===== src/rtl/m_unit_ctrl.sv =====
// M-extension sequencer: one-shot multiply, 32-step restoring divide.
// Drives an external datapath through R/D/Z, mult_a/b and the div/rem mux.
`ifndef MUX_DIV_REM_LENGTH
`define MUX_DIV_REM_LENGTH 1
`define MUX_DIV_REM_R 1'b1
`define MUX_DIV_REM_Z 1'b0
`endif

module m_unit_ctrl (
  input  logic                            clk,
  input  logic                            resetn,
  input  logic                            in_valid,
  output logic                            in_ready,
  input  logic [2:0]                      funct3,
  input  logic [31:0]                     rs1,
  input  logic [31:0]                     rs2,
  output logic                            out_valid,
  input  logic                            out_ready,
  output logic [31:0]                     result,
  output logic [31:0]                     R,
  output logic [62:0]                     D,
  output logic [31:0]                     Z,
  output logic [`MUX_DIV_REM_LENGTH-1:0]  mux_div_rem,
  output logic signed [32:0]              mult_a,
  output logic signed [32:0]              mult_b,
  input  logic                            sub_neg,
  input  logic [31:0]                     sub_result,
  input  logic signed [65:0]              product,
  input  logic [31:0]                     div_rem,
  input  logic [31:0]                     div_rem_neg
);

  typedef enum logic [2:0] {
    IDLE, MUL, DIV, FIX, DONE
  } state_t;

  state_t     state;
  logic [2:0] op;
  logic       neg_q;
  logic       neg_r;
  logic [4:0] cnt;

  logic        div_sgn;
  logic        a_sext;
  logic        b_sext;
  logic [31:0] abs1;
  logic [31:0] abs2;

  // funct3[0]==0 marks the signed divide ops (DIV/REM)
  assign div_sgn = ~funct3[0];
  assign a_sext  = (funct3[1:0] == 2'b01) ||
                   (funct3[1:0] == 2'b10);
  assign b_sext  = (funct3[1:0] == 2'b01);
  assign abs1    = (div_sgn & rs1[31]) ? -rs1 : rs1;
  assign abs2    = (div_sgn & rs2[31]) ? -rs2 : rs2;

  logic unused_product;
  assign unused_product = ^product[65:64];

  always_ff @(posedge clk or negedge resetn) begin
    if (!resetn) begin
      state       <= IDLE;
      in_ready    <= 1'b1;
      out_valid   <= 1'b0;
      result      <= '0;
      R           <= '0;
      D           <= '0;
      Z           <= '0;
      mult_a      <= '0;
      mult_b      <= '0;
      cnt         <= '0;
      op          <= '0;
      neg_q       <= 1'b0;
      neg_r       <= 1'b0;
      mux_div_rem <= `MUX_DIV_REM_Z;
    end else begin
      unique case (state)
        IDLE: begin
          if (in_valid) begin
            in_ready <= 1'b0;
            op       <= funct3;
            neg_q    <= div_sgn & (rs1[31] ^ rs2[31]);
            neg_r    <= div_sgn & rs1[31];
            if (!funct3[2]) begin
              mult_a <= {a_sext & rs1[31], rs1};
              mult_b <= {b_sext & rs2[31], rs2};
              state  <= MUL;
            end else if (rs2 == 32'd0) begin
              result    <= funct3[1] ? rs1 : 32'hFFFF_FFFF;
              out_valid <= 1'b1;
              state     <= DONE;
            end else begin
              R     <= abs1;
              D     <= {abs2, 31'd0};
              Z     <= '0;
              cnt   <= '0;
              state <= DIV;
            end
          end
        end
        MUL: begin
          result    <= (op[1:0] == 2'b00) ?
                       product[31:0] : product[63:32];
          out_valid <= 1'b1;
          state     <= DONE;
        end
        DIV: begin
          if (!sub_neg) begin
            R <= sub_result;
            Z <= {Z[30:0], 1'b1};
          end else begin
            Z <= {Z[30:0], 1'b0};
          end
          D   <= D >> 1;
          cnt <= cnt + 5'd1;
          if (cnt == 5'd31) begin
            mux_div_rem <= op[1] ? `MUX_DIV_REM_R
                                 : `MUX_DIV_REM_Z;
            state       <= FIX;
          end
        end
        FIX: begin
          result      <= (op[1] ? neg_r : neg_q) ?
                         div_rem_neg : div_rem;
          mux_div_rem <= `MUX_DIV_REM_Z;
          out_valid   <= 1'b1;
          state       <= DONE;
        end
        DONE: begin
          if (out_ready) begin
            out_valid <= 1'b0;
            in_ready  <= 1'b1;
            state     <= IDLE;
          end
        end
        default: state <= IDLE;
      endcase
    end
  end

endmodule


===== config.mk =====
export PLATFORM = asap7
export DESIGN_NAME = m_unit_ctrl
export DESIGN_NICKNAME = d
export VERILOG_FILES = /design/src/rtl/m_unit_ctrl.sv
export SDC_FILE = /design/constraint.sdc
export NUM_CORES = 1
export LEC_CHECK = 0
export ABC_AREA = 1
export BUFFER_PORTS_ARGS = -buffer_cell BUFx2_ASAP7_75t_R
export CELL_PAD_IN_SITES_DETAIL_PLACEMENT = 1
export CELL_PAD_IN_SITES_GLOBAL_PLACEMENT = 2
export CORE_MARGIN = 0.5
export CORE_UTILIZATION = 34
export CORNER = BC
export CTS_CLUSTER_SIZE = 20
export DETAILED_ROUTE_END_ITERATION = 16
export PLACE_DENSITY = 0.92
export SYNTH_ARGS = -nofsm -noshare
export SYNTH_HDL_FRONTEND = slang
export SYNTH_SLANG_ARGS = --single-unit

===== constraint.sdc =====
# times in ps, capacitances in fF
create_clock -name clk -period 340 [get_ports clk]
set_clock_uncertainty 20 [all_clocks]
set_input_delay 17 -clock clk [delete_from_list [all_inputs] [get_ports clk]]
set_output_delay 17 -clock clk [all_outputs]
set_load 2 [all_outputs]

==> impl_metrics.csv, run 1 <==
group,metric,value,unit
detailed_routing,drc,0,
timing,setup_viol,0,
timing,setup_ws,15.98,ps
placed_design,dp_cells,2687,
global_routing,grt_pass1_wl,11930,microns
synth,synth_xor_area_frac,0.01906,
worst_setup_path,critPathTopFamily,"simple AND/OR/NAND/NOR gates",
worst_setup_path,crit_slowest_cell,"NAND2x1",
worst_setup_path,regToRegStartpoint,"state[2]",
detailed_routing,drt_pass1_iterations,4,
pwr,p_leak,0.1658,uW
global_routing,grt_max_degree,65,
worst_setup_path,worstPathArrival,362,ps
die,die-area,720.7,sq um
clocking,postCtsSetupBuffers,0,
pwr,peakVddDrop,5.518,mV
cells_and_area,regArea,90.98,sq um
global_routing,overflow,0,
cells_and_area,antennaDiodeCount,0,
synth,avgSynthCellArea,0.1250,sq um
synth,synthCells,1817,
worst_setup_path,cp_max_fo,32,
synth,synth_compound_area_frac,0.2836,
clocking,worstSkewPairLatency,66,ps
detailed_routing,vias_per_cell,6.695,
die,core.rowCount,95,
global_routing,first_global_vias,20980,
detailed_routing,first_iter_violations,392,
worst_setup_path,startpoint_type,"register",
timing,hold_viol,0,
worst_setup_path,startpoint,"state[2]",
cells_and_area,post_route_cells_drive_above_1_share,0.4093,
die,pin_count,462,
timing,setup-tns-final,0,ps
clocking,clock-sinks,240,
worst_setup_path,crit_end,"result[25]",
worst_setup_path,crit_cells,9,
worst_setup_path,worst-setup-path-type,"reg2reg",
worst_setup_path,crit_path_cell_trace,"INVx1 -> NOR2x1 -> NAND2x1 -> AO21x1 -> AO21x1 -> AND3x1 -> BUFx2 -> AOI21x1 -> BUFx2",
synth,syn-cell-area,227.1,sq um
clocking,clk_path_buf_depth,3,
placed_design,gp_congestion,0.5715,
worst_setup_path,r2r_slack,16,ps
worst_setup_path,crit_buf_inv,3,
die,coreArea,660.7,sq um
worst_hold_path,hold_depth,5,
synth,synth.distinct_cells,30,
synth,synth-seq-cells,240,
synth,yosys.area_share.adder,0,
synth,synth_warnings,1,
worst_setup_path,slowest_delay,72,ps
worst_setup_path,timing.rr.end,"result[25]",
timing,period_share,0.9530,
placed_design,io_buffer_count,459,
timing,rsz0062_at_grt,"false",
cells_and_area,fin_nets,3316,
synth,yosys.area_share.simple,0.1875,
worst_setup_path,end_kind,"register",
detailed_routing,avgRoutedWirePerCell,2.486,microns
placed_design,place_hpwl,5555,microns
detailed_routing,totalWireLength,8263,microns
clocking,path_clk_slew,13,ps
pwr,power_density,19430,nW/um^2
clocking,cts_tree,"done",
synth,yosysSeqAreaShare,0.4005,
clocking,ctsRootBufferMaster,"BUFx8",
die,die_h,26.85,microns
clocking,cts_htree_levels,1,
timing,min_period,324.0,ps
cells_and_area,multiInputGateArea,111.5,sq um
outcome,run_status,"complete, no violations",
global_routing,grt.total_usage,0.1309,
die,die_x,26.85,microns
detailed_routing,final_antenna_net_count,0,
synth,synth_comb_area_leader,"compound AO/OA/AOI/OAI gates",
die,initial_core_util,0.3438,
worst_hold_path,min_path_type,"in2reg",
flow_run,cap_violations,0,
timing,slew_headroom,0.3550,
detailed_routing,num_vias,22260,
timing,drv_slew,0,
timing,tightest_slew,206.4,ps
timing,timing.fmax,3086,MHz
cells_and_area,fill_cells,4927,
cells_and_area,area_growth,43.27,%
worst_setup_path,ff2ff_path_depth,9,
clocking,cts_inserted_buffers,16,
cells_and_area,fin_cells,3324,
placed_design,dpl_worst_slack,56.63,ps
worst_setup_path,cp_data_required_time,378,ps
cell usage in the layout (no fill, tap or decap):
cell type	netlist	routed
AO22x1	65	65
AND4x1	2	2
BUFx6f	0	9
CKINVDCx6p67	0	1
NAND2x2	2	4
AO32x1	1	1
BUFx16f	0	14
OAI22x1	6	6
NAND3x1	23	23
BUFx8	0	4
OR4x1	2	2
AOI21x1	158	158
OA211x2	3	3
BUFx2	97	1073
NOR3x1	4	4
AOI22x1	2	2
AOI211x1	2	2
AND2x2	33	33
NOR2x1	187	187
AND3x1	86	85
BUFx5	0	1
AO21x1	206	206
BUFx12	0	3
TIEHIx1	1	240
AO221x1	1	1
OAI21x1	107	107
OA21x2	43	43
OR2x2	6	6
AND3x2	0	1
NOR2x2	2	2
DFFASRHQNx1	240	240
INVx2	3	4
INVx1	381	380
NAND2x1	114	112
XOR2x2	27	27
BUFx3	10	32
OA22x2	3	3
where the power goes:
part	leakage (uW)	switching (uW)	total, uW	internal (uW)
clock	0.00598	396	887	491
sequential	0.0270	160	1680	1520
combinational	0.133	2180	3760	1580
total	0.166	2730	6320	3590
worst min-delay path by stage:
| stage | from | end | slack (ps) |
|---|---|---|---|
| finish | in_valid | op[1] | 3 |
| global route | product[47] | result[15] | 0.8 |
| CTS | rs1[9] | mult_a[9] | -29 |
| detailed placement | resetn | result[5] | 4 |
| global placement | resetn | result[5] | 5 |
| floorplan | resetn | in_ready | -29 |
tightest hold or removal path: stages:
cell and delay (ps):
BUFx2 10, BUFx2 22, BUFx2 21, AND3x1 13, AO21x1 13
logic make-up (layout without fill, tap and decap cells):
logic type | count (synthesis) | after routing
compound gates | 597 | 597
other cells | 1 | 240
simple gates | 461 | 461
flops | 240 | 240
xor+xnor | 27 | 27
buf+inv | 491 | 1521
repair_timing:
item | in CTS | in global routing
setup endpoints to repair | 0 | 0
hold buffers | 543 | 72
endpoints found under the hold margin | 413 | 57
gates resized for setup | 0 | 0
final cells by class:
type	count	share of cell area
Inverter	384	0.05179
Tap cell	238	0.02133
Tie cell	240	0.03226
Clock inverter	1	0.001075
Clock buffer	21	0.01810
Timing Repair Buffer	1115	0.2534
Multi-Input combinational cell	1085	0.3425
Sequential cell	240	0.2796
flip-flops by register name, summed over array words and instances, names as in the netlist:
signal and cells:
D 63, mult_a 33, mult_b 33, R 32, Z 32, result 32
cnt 5, state 3, op 2, in_ready 1, mux_div_rem 1, neg_q 1
neg_r 1, out_valid 1
cells in the mapped netlist:
cell type | n | area, sq um
XOR2x2 | 27 | 4.330
NOR2x2 | 2 | 0.2916
OA21x2 | 43 | 4.389
TIEHIx1 | 1 | 0.04374
AND2x2 | 33 | 2.887
AOI21x1 | 158 | 18.43
AO32x1 | 1 | 0.1166
BUFx3 | 10 | 0.8748
NAND2x2 | 2 | 0.2916
AO22x1 | 65 | 8.529
OAI22x1 | 6 | 0.8748
AND4x1 | 2 | 0.2041
OA22x2 | 3 | 0.4374
AND3x1 | 86 | 7.523
OR2x2 | 6 | 0.5249
AOI22x1 | 2 | 0.2916
AOI211x1 | 2 | 0.3499
INVx1 | 381 | 16.66
OR4x1 | 2 | 0.2041
NOR2x1 | 187 | 16.36
NAND2x1 | 114 | 9.973
AO221x1 | 1 | 0.1458
INVx2 | 3 | 0.1750
DFFASRHQNx1 | 240 | 90.98
BUFx2 | 97 | 7.071
NOR3x1 | 4 | 0.6415
OAI21x1 | 107 | 12.48
NAND3x1 | 23 | 3.689
AO21x1 | 206 | 18.02
OA211x2 | 3 | 0.3499
routing by layer:
layer	wire length, microns	GRT usage
M3	4036	0.2703
M5	256	0.02321
M7	0	0
M6	0	0
M2	3067	0.3069
M4	902	0.03696
through the flow:
stage	hold WS [ps]	power, uW	util	cell area (sq um)
6_report	2.921	6323	0.4926	325.4
5_1_grt	0.8367	6526	0.4926	325.4
4_1_cts	-28.62	6256	0.4846	320.2
3_5_place_dp	4.002	4890	0.4152	274.4
3_3_place_gp	5.077	4850	0.4152	274.4
2_1_floorplan	-28.79	4052	-	237.6
No activity file was read; power rests on OpenSTA's default activity.
==> run 2: changes to the inputs <==
--- a/config.mk
+++ b/config.mk
@@ -12,6 +12,7 @@
 export CORE_MARGIN = 0.5
 export CORE_UTILIZATION = 34
 export CORNER = BC
+export CTS_BUF_LIST = BUFx8_ASAP7_75t_R BUFx16f_ASAP7_75t_R
 export CTS_CLUSTER_SIZE = 20
 export DETAILED_ROUTE_END_ITERATION = 16
 export PLACE_DENSITY = 0.92
==> run 2 against run 1 <==
  * Sequential cell count unchanged
  * Combinational power hardly changed
  * Via count is 0.38% higher
  * Cell area fell by 0.16%
  * Clock power decreased by 6.4%
  * Non-clock buffer count unchanged
  * Global-route usage up 0.074 points
  * First-iteration DRC count increased by 16%
==> impl_metrics.csv, run 2 (synthesis results as in run 1) <==
group,metric,value,unit
cells_and_area,final_util,0.4918,
worst_setup_path,ff2ff_path_depth,9,
worst_setup_path,timing.rr.end,"result[27]",
worst_hold_path,hold_depth,5,
worst_setup_path,regToRegStartpoint,"state[2]",
worst_setup_path,cp_max_fo,32,
global_routing,grt.total_usage,0.1317,
flow_run,cap_violations,0,
global_routing,first_global_vias,21080,
cells_and_area,fin_nets,3316,
worst_setup_path,r2r_slack,15,ps
timing,setup-tns-final,0,ps
clocking,worstSkewPairLatency,66,ps
timing,slew_headroom,0.3561,
detailed_routing,final_antenna_net_count,0,
die,core.rowCount,95,
timing,rsz0062_at_grt,"false",
placed_design,io_buffer_count,459,
worst_hold_path,min_path_type,"in2reg",
cells_and_area,reg_top3,"D (63), mult_a (33), mult_b (33)",
die,pin_count,462,
timing,setup_ws,14.98,ps
detailed_routing,num_vias,22340,
worst_setup_path,worstPathArrival,364,ps
clocking,ctsRootBufferMaster,"BUFx8",
cells_and_area,layout_common_cells,"1,073 x BUFx2, 380 x INVx1, 240 x DFFASRHQNx1, 240 x TIEHIx1, 206 x AO21x1",
cells_and_area,antennaDiodeCount,0,
pwr,power_density,19300,nW/um^2
global_routing,grt_util_m3,0.2706,
outcome,run_status,"complete, no violations",
clocking,clock-sinks,240,
detailed_routing,drt-m2-wl,3034,microns
detailed_routing,wl_m4,944,microns
die,die_x,26.85,microns
timing,tightest_slew,206.1,ps
die,die-area,720.7,sq um
cells_and_area,post_route_cells_drive_above_1_share,0.4093,
global_routing,overflow,0,
timing,hold_viol,0,
global_routing,gr-max-usage-layer,"M2",
die,die_h,26.85,microns
clocking,path_clk_slew,17,ps
detailed_routing,first_iter_violations,453,
cells_and_area,largest_register_ff_count,63,
timing,timing.fmax,3077,MHz
clocking,postCtsSetupBuffers,0,
worst_hold_path,hold_end,"state[0]",
worst_setup_path,worst-setup-path-type,"reg2reg",
detailed_routing,drt_pass1_iterations,4,
detailed_routing,avgRoutedWirePerCell,2.500,microns
worst_setup_path,end_kind,"register",
clocking,clk_path_buf_depth,3,
clocking,cts_tree,"done",
clocking,cts_inserted_buffers,16,
die,coreArea,660.7,sq um
timing,drv_slew,0,
detailed_routing,totalWireLength,8310,microns
cells_and_area,final_common_cell,"BUFx2",
global_routing,grtUsagem2,0.3060,
pwr,peakVddDrop,5.483,mV
placed_design,dpl_worst_slack,56.63,ps
worst_hold_path,hp-start,"in_valid",
detailed_routing,drc,0,
timing,hold_ws,2.525,ps
clocking,cts_htree_levels,1,
worst_setup_path,cp_data_required_time,379,ps
die,initial_core_util,0.3438,
placed_design,gp_congestion,0.5715,
cells_and_area,top_register,"D",
detailed_routing,vias_per_cell,6.721,
timing,min_period,325.0,ps
cells_and_area,fill_cells,4938,
placed_design,place_hpwl,5555,microns
timing,setup_viol,0,
global_routing,grt_max_degree,65,
global_routing,grt_pass1_wl,11990,microns
cells_and_area,area_growth,43.04,%
worst_setup_path,startpoint_type,"register",
global_routing,use_m4,0.03892,
timing,period_share,0.9559,
detailed_routing,route.m3.wl,4069,microns
pwr,p_leak,0.1652,uW
[run 2: cell types whose count changed in the layout (fill, tap and decap cells not counted)]
cell / before / now
BUFx12: 3 / 0
INVx2: 4 / 7
[run 2: per-stage QoR]
step	total power, uW	area, sq um	cells
after floorplan	4052	237.6	2056
after global placement	4850	274.4	2687
after detailed placement	4890	274.4	2687
after CTS	6199	319.7	3252
after global routing	6472	324.9	3324
final	6269	324.9	3324
[run 2: worst max-delay path by stage]
stage,start,to,slack [ps],cells past startpoint
6_report,state[2],result[27],15,9
3_5_place_dp,state[2],result[25],57,7
5_1_grt,state[2],result[27],4,9
4_1_cts,state[2],result[25],26,9
2_1_floorplan,state[1],Z[0],89,8
3_3_place_gp,state[2],result[12],63,7
[run 2: layout make-up]
type	count	area, sq um	share of cell area
Tie cell	240	10.50	0.03231
Sequential cell	240	90.98	0.2800
Timing Repair Buffer	1115	82.45	0.2538
Clock buffer	18	5.190	0.01598
Multi-Input combinational cell	1085	111.5	0.3431
Tap cell	238	6.940	0.02136
Inverter	384	16.85	0.05188
Clock inverter	4	0.5249	0.001616
[run 2: what timing repair did]
item	CTS	global route
endpoints found under the setup margin	0	0
resized for setup	0	0
hold buffers	543	72
endpoints found under the hold margin	413	57
[run 2: worst max-delay path, cell delays in order, from the launching register on]
cell	delay [ps]
DFFASRHQNx1	59
INVx1	23
NOR2x1	18
NAND2x1	72
AO21x1	26
AO21x1	13
AND3x1	20
BUFx2	15
AOI21x1	7
BUFx2	17
[run 2: layer usage]
layer,up-vias,share of wire
M7,-,0
M6,0,0
M5,0,0.032
M4,297,0.11
M3,1637,0.49
M2,12350,0.37
M1,8054,-
[run 2: power breakdown]
group	internal, uW	total [uW]	switching [uW]
Sequential	1520	1680	160
Clock	434	830	395
Combinational	1580	3760	2180
